===== src/rtl/dcmac_vl_marker_loader.sv =====
// Sequenced loader for the DCMAC TX virtual-lane marker IDs and VL length words.
// Walks every port on start and emits one config write per entry over a valid/ready channel.
module dcmac_vl_marker_loader #(
  parameter int unsigned NUM_PORTS = 2,
  parameter int unsigned NUM_VL    = 20,
  parameter int unsigned LEN_100G  = 255,
  parameter int unsigned LEN_200G  = 256
) (
  input  logic                   clk,
  input  logic                   rst,
  input  logic [2*NUM_PORTS-1:0] cfg_mode_i,
  input  logic                   start_i,
  input  logic                   abort_i,
  output logic                   wr_valid_o,
  input  logic                   wr_ready_i,
  output logic [2:0]             wr_port_o,
  output logic [4:0]             wr_idx_o,
  output logic                   wr_is_len_o,
  output logic [63:0]            wr_data_o,
  output logic                   busy_o,
  output logic                   done_o,
  output logic                   aborted_o,
  output logic                   cfg_err_o
);

  typedef enum logic [2:0] {
    S_IDLE,
    S_SCAN,
    S_MARK,
    S_LEN,
    S_DONE
  } state_t;

  localparam logic [2:0]  LAST_PORT     = 3'(NUM_PORTS - 1);
  localparam logic [4:0]  LAST_IDX      = 5'(NUM_VL - 1);
  localparam logic [63:0] LEN_WORD_100G = 64'(LEN_100G);
  localparam logic [63:0] LEN_WORD_200G = 64'(LEN_200G);

  // Clause 82 lane markers: {M0,M1,M2,0x00,~M0,~M1,~M2,0x00}; only M0..M2 are stored.
  function automatic logic [63:0] vl_marker(input logic [4:0] idx);
    logic [23:0] m;
    case (idx)
      5'd0:    m = 24'hc16821;
      5'd1:    m = 24'h9d718e;
      5'd2:    m = 24'h594be8;
      5'd3:    m = 24'h4d957b;
      5'd4:    m = 24'hf50709;
      5'd5:    m = 24'hdd14c2;
      5'd6:    m = 24'h9a4a26;
      5'd7:    m = 24'h7b4566;
      5'd8:    m = 24'ha02476;
      5'd9:    m = 24'h68c9fb;
      5'd10:   m = 24'hfd6c99;
      5'd11:   m = 24'hb99155;
      5'd12:   m = 24'h5cb9b2;
      5'd13:   m = 24'h1af8bd;
      5'd14:   m = 24'h83c7ca;
      5'd15:   m = 24'h3536cd;
      5'd16:   m = 24'hc4314c;
      5'd17:   m = 24'hadd6b7;
      5'd18:   m = 24'h5f662a;
      5'd19:   m = 24'hc0f0e5;
      default: m = 24'h000000;
    endcase
    return {m, 8'h00, ~m, 8'h00};
  endfunction

  state_t                 state_q;
  logic [2*NUM_PORTS-1:0] mode_q;
  logic [2:0]             port_q;
  logic [4:0]             idx_q;
  logic                   wr_valid_q;
  logic                   wr_is_len_q;
  logic [63:0]            wr_data_q;
  logic                   busy_q;
  logic                   done_q;
  logic                   aborted_q;
  logic                   cfg_err_q;

  logic [1:0]  port_mode;
  logic        port_illegal;
  logic        last_port;
  logic [63:0] len_word;

  always_comb begin
    // NOTE: every always_comb output gets a default first so no latch is inferred.
    port_mode = 2'b00;
    for (int p = 0; p < int'(NUM_PORTS); p++) begin
      if (port_q == 3'(p)) port_mode = mode_q[2*p +: 2];
    end
    port_illegal = ((port_mode == 2'b11) && (port_q != 3'd0)) ||
                   ((port_mode == 2'b10) && port_q[0]);
    last_port    = (port_q == LAST_PORT);
    len_word     = (port_mode == 2'b01) ? LEN_WORD_100G : LEN_WORD_200G;
  end

  always_ff @(posedge clk or posedge rst) begin
    // NOTE: sequential state uses non-blocking assignments so every register samples pre-edge values.
    if (rst) begin
      state_q     <= S_IDLE;
      mode_q      <= '0;
      port_q      <= '0;
      idx_q       <= '0;
      wr_valid_q  <= 1'b0;
      wr_is_len_q <= 1'b0;
      wr_data_q   <= '0;
      busy_q      <= 1'b0;
      done_q      <= 1'b0;
      aborted_q   <= 1'b0;
      cfg_err_q   <= 1'b0;
    end else begin
      done_q    <= 1'b0;
      aborted_q <= 1'b0;
      if (abort_i && busy_q) begin
        // A handshake completing in this cycle has already been taken downstream.
        state_q     <= S_IDLE;
        busy_q      <= 1'b0;
        wr_valid_q  <= 1'b0;
        wr_is_len_q <= 1'b0;
        idx_q       <= '0;
        aborted_q   <= 1'b1;
      end else begin
        case (state_q)
          S_IDLE: begin
            if (start_i) begin
              mode_q    <= cfg_mode_i;
              port_q    <= '0;
              idx_q     <= '0;
              cfg_err_q <= 1'b0;
              busy_q    <= 1'b1;
              state_q   <= S_SCAN;
            end
          end
          S_SCAN: begin
            if ((port_mode == 2'b00) || port_illegal) begin
              if (port_illegal) cfg_err_q <= 1'b1;
              if (last_port) begin
                state_q <= S_DONE;
                busy_q  <= 1'b0;
                done_q  <= 1'b1;
              end else begin
                port_q <= port_q + 3'd1;
              end
            end else begin
              state_q     <= S_MARK;
              idx_q       <= '0;
              wr_valid_q  <= 1'b1;
              wr_is_len_q <= 1'b0;
              wr_data_q   <= vl_marker(5'd0);
            end
          end
          S_MARK: begin
            if (wr_ready_i) begin
              if (idx_q == LAST_IDX) begin
                state_q     <= S_LEN;
                idx_q       <= '0;
                wr_is_len_q <= 1'b1;
                wr_data_q   <= len_word;
              end else begin
                idx_q     <= idx_q + 5'd1;
                wr_data_q <= vl_marker(idx_q + 5'd1);
              end
            end
          end
          S_LEN: begin
            if (wr_ready_i) begin
              wr_valid_q  <= 1'b0;
              wr_is_len_q <= 1'b0;
              if (last_port) begin
                state_q <= S_DONE;
                busy_q  <= 1'b0;
                done_q  <= 1'b1;
              end else begin
                port_q  <= port_q + 3'd1;
                state_q <= S_SCAN;
              end
            end
          end
          S_DONE: begin
            state_q <= S_IDLE;
          end
          default: begin
            state_q <= S_IDLE;
          end
        endcase
      end
    end
  end

  assign wr_valid_o  = wr_valid_q;
  assign wr_port_o   = port_q;
  assign wr_idx_o    = idx_q;
  assign wr_is_len_o = wr_is_len_q;
  assign wr_data_o   = wr_data_q;
  assign busy_o      = busy_q;
  assign done_o      = done_q;
  assign aborted_o   = aborted_q;
  assign cfg_err_o   = cfg_err_q;

endmodule

===== config.mk =====
export PLATFORM = ihp-sg13g2
export DESIGN_NAME = dcmac_vl_marker_loader
export DESIGN_NICKNAME = d
export VERILOG_FILES = /design/src/rtl/dcmac_vl_marker_loader.sv
export SDC_FILE = /design/constraint.sdc
export NUM_CORES = 1
export LEC_CHECK = 0
export BUFFER_PORTS_ARGS = -buffer_cell sg13g2_buf_2
export CORE_UTILIZATION = 30
export DETAILED_ROUTE_END_ITERATION = 16
export GPL_TIMING_DRIVEN = 0
export PLACE_DENSITY_LB_ADDON = 0.05
export SYNTH_ARGS = -nofsm -noshare
export SYNTH_HDL_FRONTEND = slang
export SYNTH_SLANG_ARGS = --single-unit

===== constraint.sdc =====
create_clock -name clk -period 1.8 [get_ports clk]
set_input_delay 0 -clock clk [delete_from_list [all_inputs] [get_ports clk]]
set_output_delay 0 -clock clk [all_outputs]
set_load 0.005 [all_outputs]

==> results of run 1 <==
synth_stat cells, drive strengths merged:
master / n / area (um^2)
nand3: 25 / 227
and4: 1 / 14.5
nand2b: 19 / 178
or4: 2 / 29.0
buf: 68 / 650
xnor2: 1 / 14.5
nor4: 8 / 87.1
nor2: 30 / 225
or3: 8 / 102
o21ai: 75 / 680
a22oi: 8 / 86.8
or2: 9 / 81.6
a221oi: 11 / 160
and2: 7 / 63.5
nand2: 26 / 192
inv: 13 / 72.6
a21oi: 43 / 390
nor3: 13 / 118
nor2b: 10 / 90.7
and3: 4 / 50.8
dfrbpq: 70 / 3430
nand3b: 3 / 38.1
a21o: 26 / 330
tielo: 1 / 7.26
nand4: 9 / 98.0
mux2: 14 / 254
layout make-up:
class	instances	area (um^2)	area share [%]
sequential	70	3430	35.1
multi-input combinational	352	3550	36.4
clock inverter	10	54.4	0.557
tie	8	58.1	0.594
clock buffer	17	749	7.67
inverter	13	72.6	0.743
timing repair buffer	137	1200	12.3
buffer	68	651	6.67
layer usage:
metal   up-vias  wire length [um]  global-route usage, %
Metal5        -               110                      0
Metal4        9              1080                  0.452
Metal3      154             11000                   14.1
Metal2     2021              9820                   17.3
Metal1     2159                 -                      -
through the flow:
| stage | TNS [ns] | setup WS (ns) | std cells | hold slack (ns) |
|---|---|---|---|---|
| final | 0 | 0.0869 | 675 | 0.0275 |
| after global routing | 0 | 0.00212 | 675 | 0.0273 |
| after CTS | 0 | 0.0185 | 673 | 0.0137 |
| after detailed placement | -0.435 | -0.0651 | 641 | 0.173 |
| after global placement | -15.81 | -0.254 | 589 | 0.170 |
| after floorplan | 0 | 0.371 | 511 | 0.0815 |
worst max-delay path, delay by kind of cell (launching register included):
family | cells | cell delay [ns]
AO/OA/AOI/OAI | 3 | 0.41
flip-flops | 1 | 0.20
buffers and inverters | 6 | 0.99
sequential cells by signal (all words and copies together) (netlist names):
signal	cells
wr_data_o	49
wr_idx_o	5
mode_q	4
state_q	3
wr_port_o	3
aborted_o	1
busy_o	1
cfg_err_o	1
done_o	1
wr_is_len_o	1
wr_valid_o	1
cell families after synthesis:
group / after synthesis / share of synthesized area [%]
compound gates: 163 / 21.5
xor+xnor: 1 / 0.189
buf+inv: 81 / 9.42
flops: 70 / 44.7
mux: 14 / 3.31
other cells: 1 / 0.0946
simple gates: 174 / 20.8
timing repair:
item                                    in CTS  in global routing
endpoints found under the setup margin       8                 40
hold buffers                                 5                  0
setup buffers                                0                  2
endpoints found under the hold margin        6                  0
pin swaps                                    0                  2
resized for setup                            1                 14
cells in the final DEF, fill, tap and decap left out, types with 2 or more instances in the layout:
| master | instances |
|---|---|
| buf_2 | 105 |
| buf_1 | 84 |
| o21ai_1 | 75 |
| dfrbpq_1 | 70 |
| a21oi_1 | 43 |
| nor2_1 | 27 |
| a21o_1 | 26 |
| nand3_1 | 25 |
| nand2_1 | 25 |
| inv_1 | 22 |
| nand2b_1 | 18 |
| buf_16 | 17 |
| mux2_1 | 14 |
| a221oi_1 | 11 |
| nor3_1 | 11 |
| nor2b_1 | 10 |
| or2_1 | 9 |
| nand4_1 | 9 |
| buf_4 | 8 |
| or3_1 | 8 |
| a22oi_1 | 8 |
| tielo | 8 |
| and2_1 | 7 |
| nor4_1 | 6 |
| dlygate4sd3_1 | 5 |
| and3_1 | 4 |
| buf_8 | 3 |
| nor2_2 | 3 |
| nand3b_1 | 3 |
| nor3_2 | 2 |
| or4_1 | 2 |
| nor4_2 | 2 |
worst max path at each step:
stage / to / cells past startpoint / start / slack, ns
2_1_floorplan: aborted_o$_DFF_PP0_ / 1 / rst / 0.37
3_3_place_gp: wr_data_o[43]$_DFFE_PP0P_ / 2 / rst / -0.25
3_5_place_dp: wr_data_o[25]$_DFFE_PP0P_ / 12 / wr_idx_o[1]$_DFFE_PP0P_ / -0.07
4_1_cts: wr_data_o[15]$_DFFE_PP0P_ / 12 / wr_idx_o[1]$_DFFE_PP0P_ / 0.02
5_1_grt: wr_data_o[15]$_DFFE_PP0P_ / 11 / wr_idx_o[3]$_DFFE_PP0P_ / 0.002
6_report: wr_data_o[41]$_DFFE_PP0P_ / 9 / wr_idx_o[0]$_DFFE_PP0P_ / 0.09
report_power, final:
group | internal, mW | switching [mW]
clock network | 1.34 | 0.575
logic | 1.37 | 1.64
registers | 2.97 | 0.215
total | 5.68 | 2.43
==> out/results.tsv, run 1 <==
metric	value	unit
status	complete, but fails checks	
violations	max-fanout violations	
nFillCells	1607	
r2r_slack	0.09	ns
avgRoutedWirePerCell	32.6	um
clock_latency	0.29	ns
hold_class	in2reg	
crit_path_end_kind	flop	
htreeDepth	4	
critPathMaxStageDelay	0.21	ns
ys_warn_count	1	
vias_per_cell	6.43	
crit_required	1.98	ns
p_total	8.11	mW
gp_congestion	0.536	
die_x	195	um
cellPowerDensity	830	nW/um^2
fin_crit	1.71	ns
rsz0062_at_grt	no	
setup_viol	0	
clock-root-buffer	buf_8	
rows	41	
yosysSeqAreaShare	44.7	%
period_share	95.2	%
finalHoldViolCount	0	
antenna_found_initial	0	
cts_buffer_depth	2	
stdcell_area	9770	um^2
tightest_slew	0.331	ns
area_growth_syn_to_layout	27.3	%
max_cap_violations	0	
firstDrtPassIters	4	
start_util	31.1	%
slew_viol_final	0	
cts_tree	built	
grt_overflow	0	
critical_path_class	reg2reg	
fmax	0.584	GHz
ir_drop	9.31	mV
cp_max_fo	8	
first_iter_violations	253	
hp-start	start_i	
path_clk_slew	0.03	ns
drc	0	
r2r_cells	9	
port_buffers	78	
synth-seq-cells	70	
final_nets	676	
drv_fanout	1	
timing.rr.end	wr_data_o[41]$_DFFE_PP0P_	
syn_avg_cell_area	15.2	um^2
p_leak	985	nW
ant_nets	0	
reg2reg_from	wr_idx_o[0]$_DFFE_PP0P_	
worstHoldPathCells	4	
critPathLaunchType	flop	
io_pins	87	
syn-cell-area	7670	um^2
first_global_vias	4604	
wl	22.0	mm
hpwl	17.2	mm
ys_types	34	
place_area	8810	um^2
slowest_stage	buf_1	
core	24700	um^2
layout-drive-gt1-share	21.2	%
diodes	0	
grt_pass1_wl	33.4	mm
hold_end	cfg_err_o$_DFFE_PP0P_	
vias	4343	
utilization	39.5	%
grt_max_degree	17	
fin_worst_skew	0.00279	ns
grt.total_usage	7.88	%
num_tap_cells	0	
dieHeight	195	um
numCtsBuffers	17	
die-area	38000	um^2
relSlewSlack	86.8	%
cp_common_cell	buf_1	
syn_inst	504	
cp.arrival	1.89	ns
crit_chain	buf_1 -> buf_1 -> buf_2 -> buf_1 -> buf_1 -> buf_1 -> a221oi_1 -> a21oi_1 -> a21o_1	
cts.sinks	70	
(Power assumes the default switching activity.)
==> inputs of run 2 (changes only) <==
BUFFER_PORTS_ARGS = not set   (was -buffer_cell sg13g2_buf_2)
DONT_BUFFER_PORTS = 1   (was not set)
REMOVE_ABC_BUFFERS = 1   (was not set)
==> out/results.tsv, run 2 (synthesis results as in run 1) <==
metric	value	unit	change
status	complete, but fails checks		unchanged
violations	max-fanout violations		unchanged
cts.sinks	70		unchanged
die-area	38000	um^2	unchanged
vias_per_cell	6.89		was 6.43
hold_class	in2async		was in2reg
p_leak	1030	nW	was 985 nW
grt_max_degree	17		unchanged
diodes	0		unchanged
drc	0		unchanged
critPathLaunchType	flop		unchanged
setup_viol	0		unchanged
ir_drop	6.49	mV	was 9.31 mV
port_buffers	0		was 78
antenna_found_initial	0		unchanged
drv_fanout	1		unchanged
cp_max_fo	8		unchanged
wl_metal3	9.90	mm	was 11.0 mm
fin_worst_skew	0.00916	ns	was 0.00279 ns
final_nets	565		was 676
grt.total_usage	7.47	%	was 7.88%
slew_viol_final	0		unchanged
core	24700	um^2	unchanged
vias	3888		was 4343
firstDrtPassIters	4		unchanged
place_area	7590	um^2	was 8810 um^2
clockPowerShare	25.0	%	was 23.7%
start_util	31.1	%	unchanged
max_cap_violations	0		unchanged
tightest_slew	0.445	ns	was 0.331 ns
cell_internal_pwr	5.36	mW	was 5.68 mW
first_iter_violations	223		was 253
layout-drive-gt1-share	9.22	%	was 21.2%
ant_nets	0		unchanged
pwr-share-comb	32.5	%	was 37.1%
critical_path_class	reg2reg		unchanged
seq_power_share	42.5	%	was 39.3%
hpwl	15.9	mm	was 17.2 mm
final_common_cell	o21ai_1		was buf_2
crit_path_end_kind	flop		unchanged
numCtsBuffers	17		unchanged
finalHoldViolCount	0		unchanged
cts_tree	built		unchanged
path_clk_slew	0.03	ns	about the same
crit_required	1.97	ns	was 1.98 ns
area_growth_syn_to_layout	14.4	%	was 27.3%
grt_pass1_wl	31.1	mm	was 33.4 mm
period_share	93.1	%	was 95.2%
die_x	195	um	unchanged
relSlewSlack	82.3	%	was 86.8%
finalSetupTns	0	ns	unchanged
metal2Wirelength	10.2	mm	was 9.82 mm
p_sw	2.34	mW	was 2.43 mW
cts_buffer_depth	2		unchanged
cp.arrival	1.85	ns	was 1.89 ns
htreeDepth	4		unchanged
clock_latency	0.30	ns	was 0.29 ns
grt_overflow	0		unchanged
fin_crit	1.68	ns	was 1.71 ns
avgRoutedWirePerCell	36.8	um	was 32.6 um
fin_hold_ws	0.0296	ns	was 0.0275 ns
num_tap_cells	0		unchanged
metal4_length	694	um	was 1.08 mm
rsz0062_at_grt	yes		was no
wl	20.8	mm	was 22.0 mm
gp_congestion	0.509		was 0.536
io_pins	87		unchanged
rows	41		unchanged
stdcell_area	8780	um^2	was 9770 um^2
largest_register_ffs	49		unchanged
clock-root-buffer	buf_8		unchanged
dieHeight	195	um	unchanged
layout_common_cells	o21ai_1, buf_1, dfrbpq_1, a21oi_1, a21o_1		was buf_2, buf_1, o21ai_1, dfrbpq_1, a21oi_1
first_global_vias	4047		was 4604
fmax	0.596	GHz	was 0.584 GHz
cellPowerDensity	878	nW/um^2	was 830 nW/um^2
switching_share	30.4	%	was 29.9%
[run 2: cell count changes in the layout (fill, tap and decap cells not counted), moves of 2 or more]
cell           change
buf_1             -16
buf_2             -96
nor2_1             -2
buf_4              -2
dfrbpq_1           -4
nor2_2             +2
dfrbpq_2           +4
dlygate4sd3_1      +4
[run 2: worst max-delay path, cell delays in order, from the launching register on]
cell and delay (ns):
dfrbpq_1 0.17, buf_1 0.14, buf_2 0.17, buf_1 0.18
nor2_2 0.11, nand3_1 0.09, nor2_1 0.04, or4_1 0.25
buf_4 0.14, buf_2 0.15, o21ai_1 0.10
[run 2: metal layers]
layer   share of wire (%)  track usage, %
Metal5                  0               0
Metal4                3.3               0
Metal3                 48            12.6
Metal2                 49            17.8
[run 2: power groups by stage]
stage / logic (mW) / registers, mW / clock network, mW
5_1_grt: 2.80 / 3.35 / 2.04
3_5_place_dp: 2.25 / 3.32 / 0
2_1_floorplan: 1.41 / 3.27 / 0
3_3_place_gp: 1.89 / 3.49 / 0
4_1_cts: 2.50 / 3.30 / 1.97
6_report: 2.50 / 3.27 / 1.93
[run 2: cell type report]
class	instances	area, um^2
flip-flops and latches	70	3440
multi-input cells	352	3550
clock buffers	17	749
inverters	13	74.4
tie cells	8	58.1
clock inverters	10	54.4
repair buffers	94	856
fillers	1655	15900
[run 2: worst paths after layout]
path / start / endpoint / slack (ns) / cells after the start
setup / recovery: wr_idx_o[3]$_DFFE_PP0P_ / wr_data_o[23]$_DFFE_PP0P_ / 0.12 / 10
hold / removal: rst / wr_data_o[48]$_DFFE_PP0P_ / 0.03 / 2
setup reg to reg: wr_idx_o[3]$_DFFE_PP0P_ / wr_data_o[23]$_DFFE_PP0P_ / 0.12 / 10
hold reg to reg: wr_data_o[28]$_DFFE_PP0P_ / wr_data_o[28]$_DFFE_PP0P_ / 0.31 / 2
min in group clk: wr_ready_i / wr_port_o[1]$_DFFE_PP0P_ / 0.05 / 5
max in group asynchronous: rst / state_q[2]$_DFFE_PP0P_ / 0.95 / 5
[run 2: stage by stage]
stage	worst slack, ns	cells	util (%)	total power, mW
floorplan	-0.246	443	-	4.68
global placement	-1.31	443	28.6	5.38
detailed placement	-0.869	515	30.7	5.57
finish	0.123	564	35.5	7.70
CTS	0.00394	561	35.3	7.77
global route	-0.0101	564	35.5	8.19
[run 2: timing repair]
action                                  in CTS  in global routing
gates cloned                                 0                  0
hold endpoints to repair                    10                  0
resized for setup                           30                 13
endpoints found under the setup margin      47                 30
pin swaps                                    6                  5
setup buffers                               10                  4
hold buffers                                 9                  0
==> inputs of run 3 (changes only) <==
ABC_AREA = 1   (was not set)
CTS_CLUSTER_SIZE = 5   (was not set)
==> out/results.tsv, run 3 <==
metric	value	unit	change
num_tap_cells	0		unchanged
antenna_found_initial	0		unchanged
final_nets	577		was 565
cp.arrival	1.89	ns	was 1.85 ns
yosysMostFrequentCell	nand2_1		was o21ai_1
io_pins	87		unchanged
ant_nets	0		unchanged
rows	40		was 41
cp-startpoint	wr_idx_o[1]$_DFFE_PP0P_		was wr_idx_o[3]$_DFFE_PP0P_
grt_pass1_wl	26.2	mm	was 31.1 mm
finalSetupTns	0	ns	unchanged
ys_types	32		was 34
crit_required	1.98	ns	was 1.97 ns
period_share	94.9	%	was 93.1%
crit_path_end_kind	flop		unchanged
place_area	7210	um^2	was 7590 um^2
cts_tree	built		unchanged
numCtsBuffers	17		unchanged
die-area	36100	um^2	was 38000 um^2
syn_avg_cell_area	14.1	um^2	was 15.2 um^2
setup_viol	0		unchanged
grt.total_usage	6.67	%	was 7.47%
clock-root-buffer	buf_8		unchanged
final_common_cell	nand2_1		was o21ai_1
yosys_most_used_dff	dfrbpq_1		unchanged
synth-seq-cells	70		unchanged
ys_warn_count	1		unchanged
max_cap_violations	0		unchanged
critPathLaunchType	flop		unchanged
critical_path_class	reg2reg		unchanged
fin_worst_skew	0.00288	ns	was 0.00916 ns
core	23400	um^2	was 24700 um^2
layout_common_cells	nand2_1, dfrbpq_1, inv_1, a21oi_1, nor2_1		was o21ai_1, buf_1, dfrbpq_1, a21oi_1, a21o_1
ir_drop	10.6	mV	was 6.49 mV
violations	max-fanout violations		unchanged
wl_metal3	8.10	mm	was 9.90 mm
cts.sinks	70		unchanged
grt_max_degree	17		unchanged
firstDrtPassIters	4		unchanged
clock_latency	0.30	ns	about the same
htreeDepth	4		unchanged
relSlewSlack	87.3	%	was 82.3%
port_buffers	0		unchanged
largest_register_ffs	49		unchanged
r2r_cells	16		was 10
syn_inst	512		was 504
gp_congestion	0.515		was 0.509
finalHoldViolCount	0		unchanged
reg2reg_from	wr_idx_o[1]$_DFFE_PP0P_		was wr_idx_o[3]$_DFFE_PP0P_
drc	0		unchanged
die_x	190	um	was 195 um
start_util	30.9	%	was 31.1%
drv_fanout	1		unchanged
metal2Wirelength	8.98	mm	was 10.2 mm
metal4_length	243	um	was 694 um
r2r_slack	0.09	ns	was 0.12 ns
synth_commonest_cells	nand2_1, dfrbpq_1, a21oi_1		was o21ai_1, dfrbpq_1, a21oi_1
slowest_stage	nor3_2		was or4_1
path_clk_slew	0.03	ns	about the same
crit_chain	buf_4 -> buf_8 -> buf_4 -> nand2_2 -> inv_2 -> nand3_1 -> nand2_2 -> nand2_2 -> buf_8 -> inv_4 -> buf_4 -> nor2_2 -> nor3_2 -> nand2_1 -> nand2_1 -> nand2_1		was buf_1 -> buf_2 -> buf_1 -> nor2_2 -> nand3_1 -> nor2_1 -> or4_1 -> buf_4 -> buf_2 -> o21ai_1
dieHeight	190	um	was 195 um
wl	17.3	mm	was 20.8 mm
yosys.area.top_type	dfrbpq_1		unchanged
rsz0062_at_grt	yes		unchanged
hold_class	in2reg		was in2async
yosysSeqAreaShare	47.5	%	was 44.7%
fin_crit	1.71	ns	was 1.68 ns
vias	3513		was 3888
cp_max_fo	8		unchanged
fin_hold_ws	0.0506	ns	was 0.0296 ns
timing.rr.end	wr_data_o[53]$_DFFE_PP0P_		was wr_data_o[23]$_DFFE_PP0P_
vias_per_cell	6.10		was 6.89
synth_top_cell_area_share	47.5	%	was 44.7%
first_iter_violations	191		was 223
area_growth_syn_to_layout	15.8	%	was 14.4%
syn-cell-area	7220	um^2	was 7670 um^2
p_leak	977	nW	was 1030 nW
cellPowerDensity	862	nW/um^2	was 878 nW/um^2
status	complete, but fails checks		unchanged
avgRoutedWirePerCell	30.1	um	was 36.8 um
tightest_slew	0.319	ns	was 0.445 ns
critPathMaxStageDelay	0.18	ns	was 0.25 ns
grt_overflow	0		unchanged
crit_end	wr_data_o[53]$_DFFE_PP0P_		was wr_data_o[23]$_DFFE_PP0P_
first_global_vias	3730		was 4047
slew_viol_final	0		unchanged
stdcell_area	8360	um^2	was 8780 um^2
diodes	0		unchanged
ys_top_cells_by_area	dfrbpq_1, nand2_1, a21oi_1		was dfrbpq_1, o21ai_1, a21oi_1
fmax	0.585	GHz	was 0.596 GHz
layout-drive-gt1-share	13.5	%	was 9.22%
cts_buffer_depth	2		unchanged
hpwl	13.7	mm	was 15.9 mm
-- run 3: cell types whose count changed after synthesis, moves of 9 or more --
cell and delta:
nand2_1 +104, o21ai_1 -43, inv_1 +27, buf_1 -24, a21o_1 -19, nor2_1 +16, a21oi_1 +12, a221oi_1 -11
buf_2 -10, mux2_1 -10, or2_1 -9
-- run 3: final cells by class --
type | instances | area, um^2
fillers | 1560 | 15000
flip-flops and latches | 70 | 3430
multi-input cells | 360 | 3140
clock buffers | 17 | 749
repair buffers | 65 | 657
inverters | 46 | 267
tie cells | 8 | 58.1
clock inverters | 10 | 54.4
-- run 3: how the worst min path moves through the flow --
stage | cells past startpoint | slack, ns | start | end
3_3_place_gp | 1 | 0.13 | cfg_mode_i[2] | mode_q[2]$_DFFE_PP0P_
4_1_cts | 5 | 0.02 | start_i | cfg_err_o$_DFFE_PP0P_
3_5_place_dp | 1 | 0.13 | cfg_mode_i[2] | mode_q[2]$_DFFE_PP0P_
5_1_grt | 5 | 0.09 | start_i | cfg_err_o$_DFFE_PP0P_
6_report | 5 | 0.05 | start_i | cfg_err_o$_DFFE_PP0P_
2_1_floorplan | 1 | 0.13 | cfg_mode_i[0] | mode_q[0]$_DFFE_PP0P_
-- run 3: where the power goes --
part / total [mW] / switching, mW / internal, mW
clock: 1.92 / 0.571 / 1.35
sequential: 3.31 / 0.294 / 3.02
combinational: 1.97 / 1.23 / 0.748
-- run 3: stage by stage --
| step | std cells | total power [mW] | setup slack [ns] | util, % |
|---|---|---|---|---|
| floorplan | 484 | 4.56 | 0.336 | - |
| global placement | 484 | 5.15 | -0.313 | 29.3 |
| detailed placement | 533 | 5.28 | -0.506 | 30.9 |
| CTS | 569 | 7.29 | 0.00392 | 35.1 |
| global route | 576 | 7.71 | -0.0564 | 35.8 |
| finish | 576 | 7.20 | 0.0918 | 35.8 |
-- run 3: repair_timing --
item,4_1_cts,5_1_grt
resized for setup,19,25
pin swaps,4,3
endpoints found under the setup margin,48,43
setup buffers,4,7
endpoints found under the hold margin,11,0
hold buffers,8,0
-- run 3: metal layers --
layer   track usage, %  part of all wire (%)
Metal5               0                     0
Metal2            16.1                    52
Metal3            11.0                    47
Metal4          0.0741                   1.4
-- run 3: cell families after synthesis --
| group | synth area share, % |
|---|---|
| simple gates | 29.0 |
| mux | 1.01 |
| buf+inv | 9.43 |
| compound gates | 12.5 |
| other cells | 0.101 |
| xor+xnor | 0.402 |
| flops | 47.5 |
-- run 3: worst max-delay path, delay by kind of cell, from the launching register on --
kind / cells / cell delay, ns
flops: 1 / 0.17
buf+inv: 7 / 0.60
simple gates: 9 / 0.81
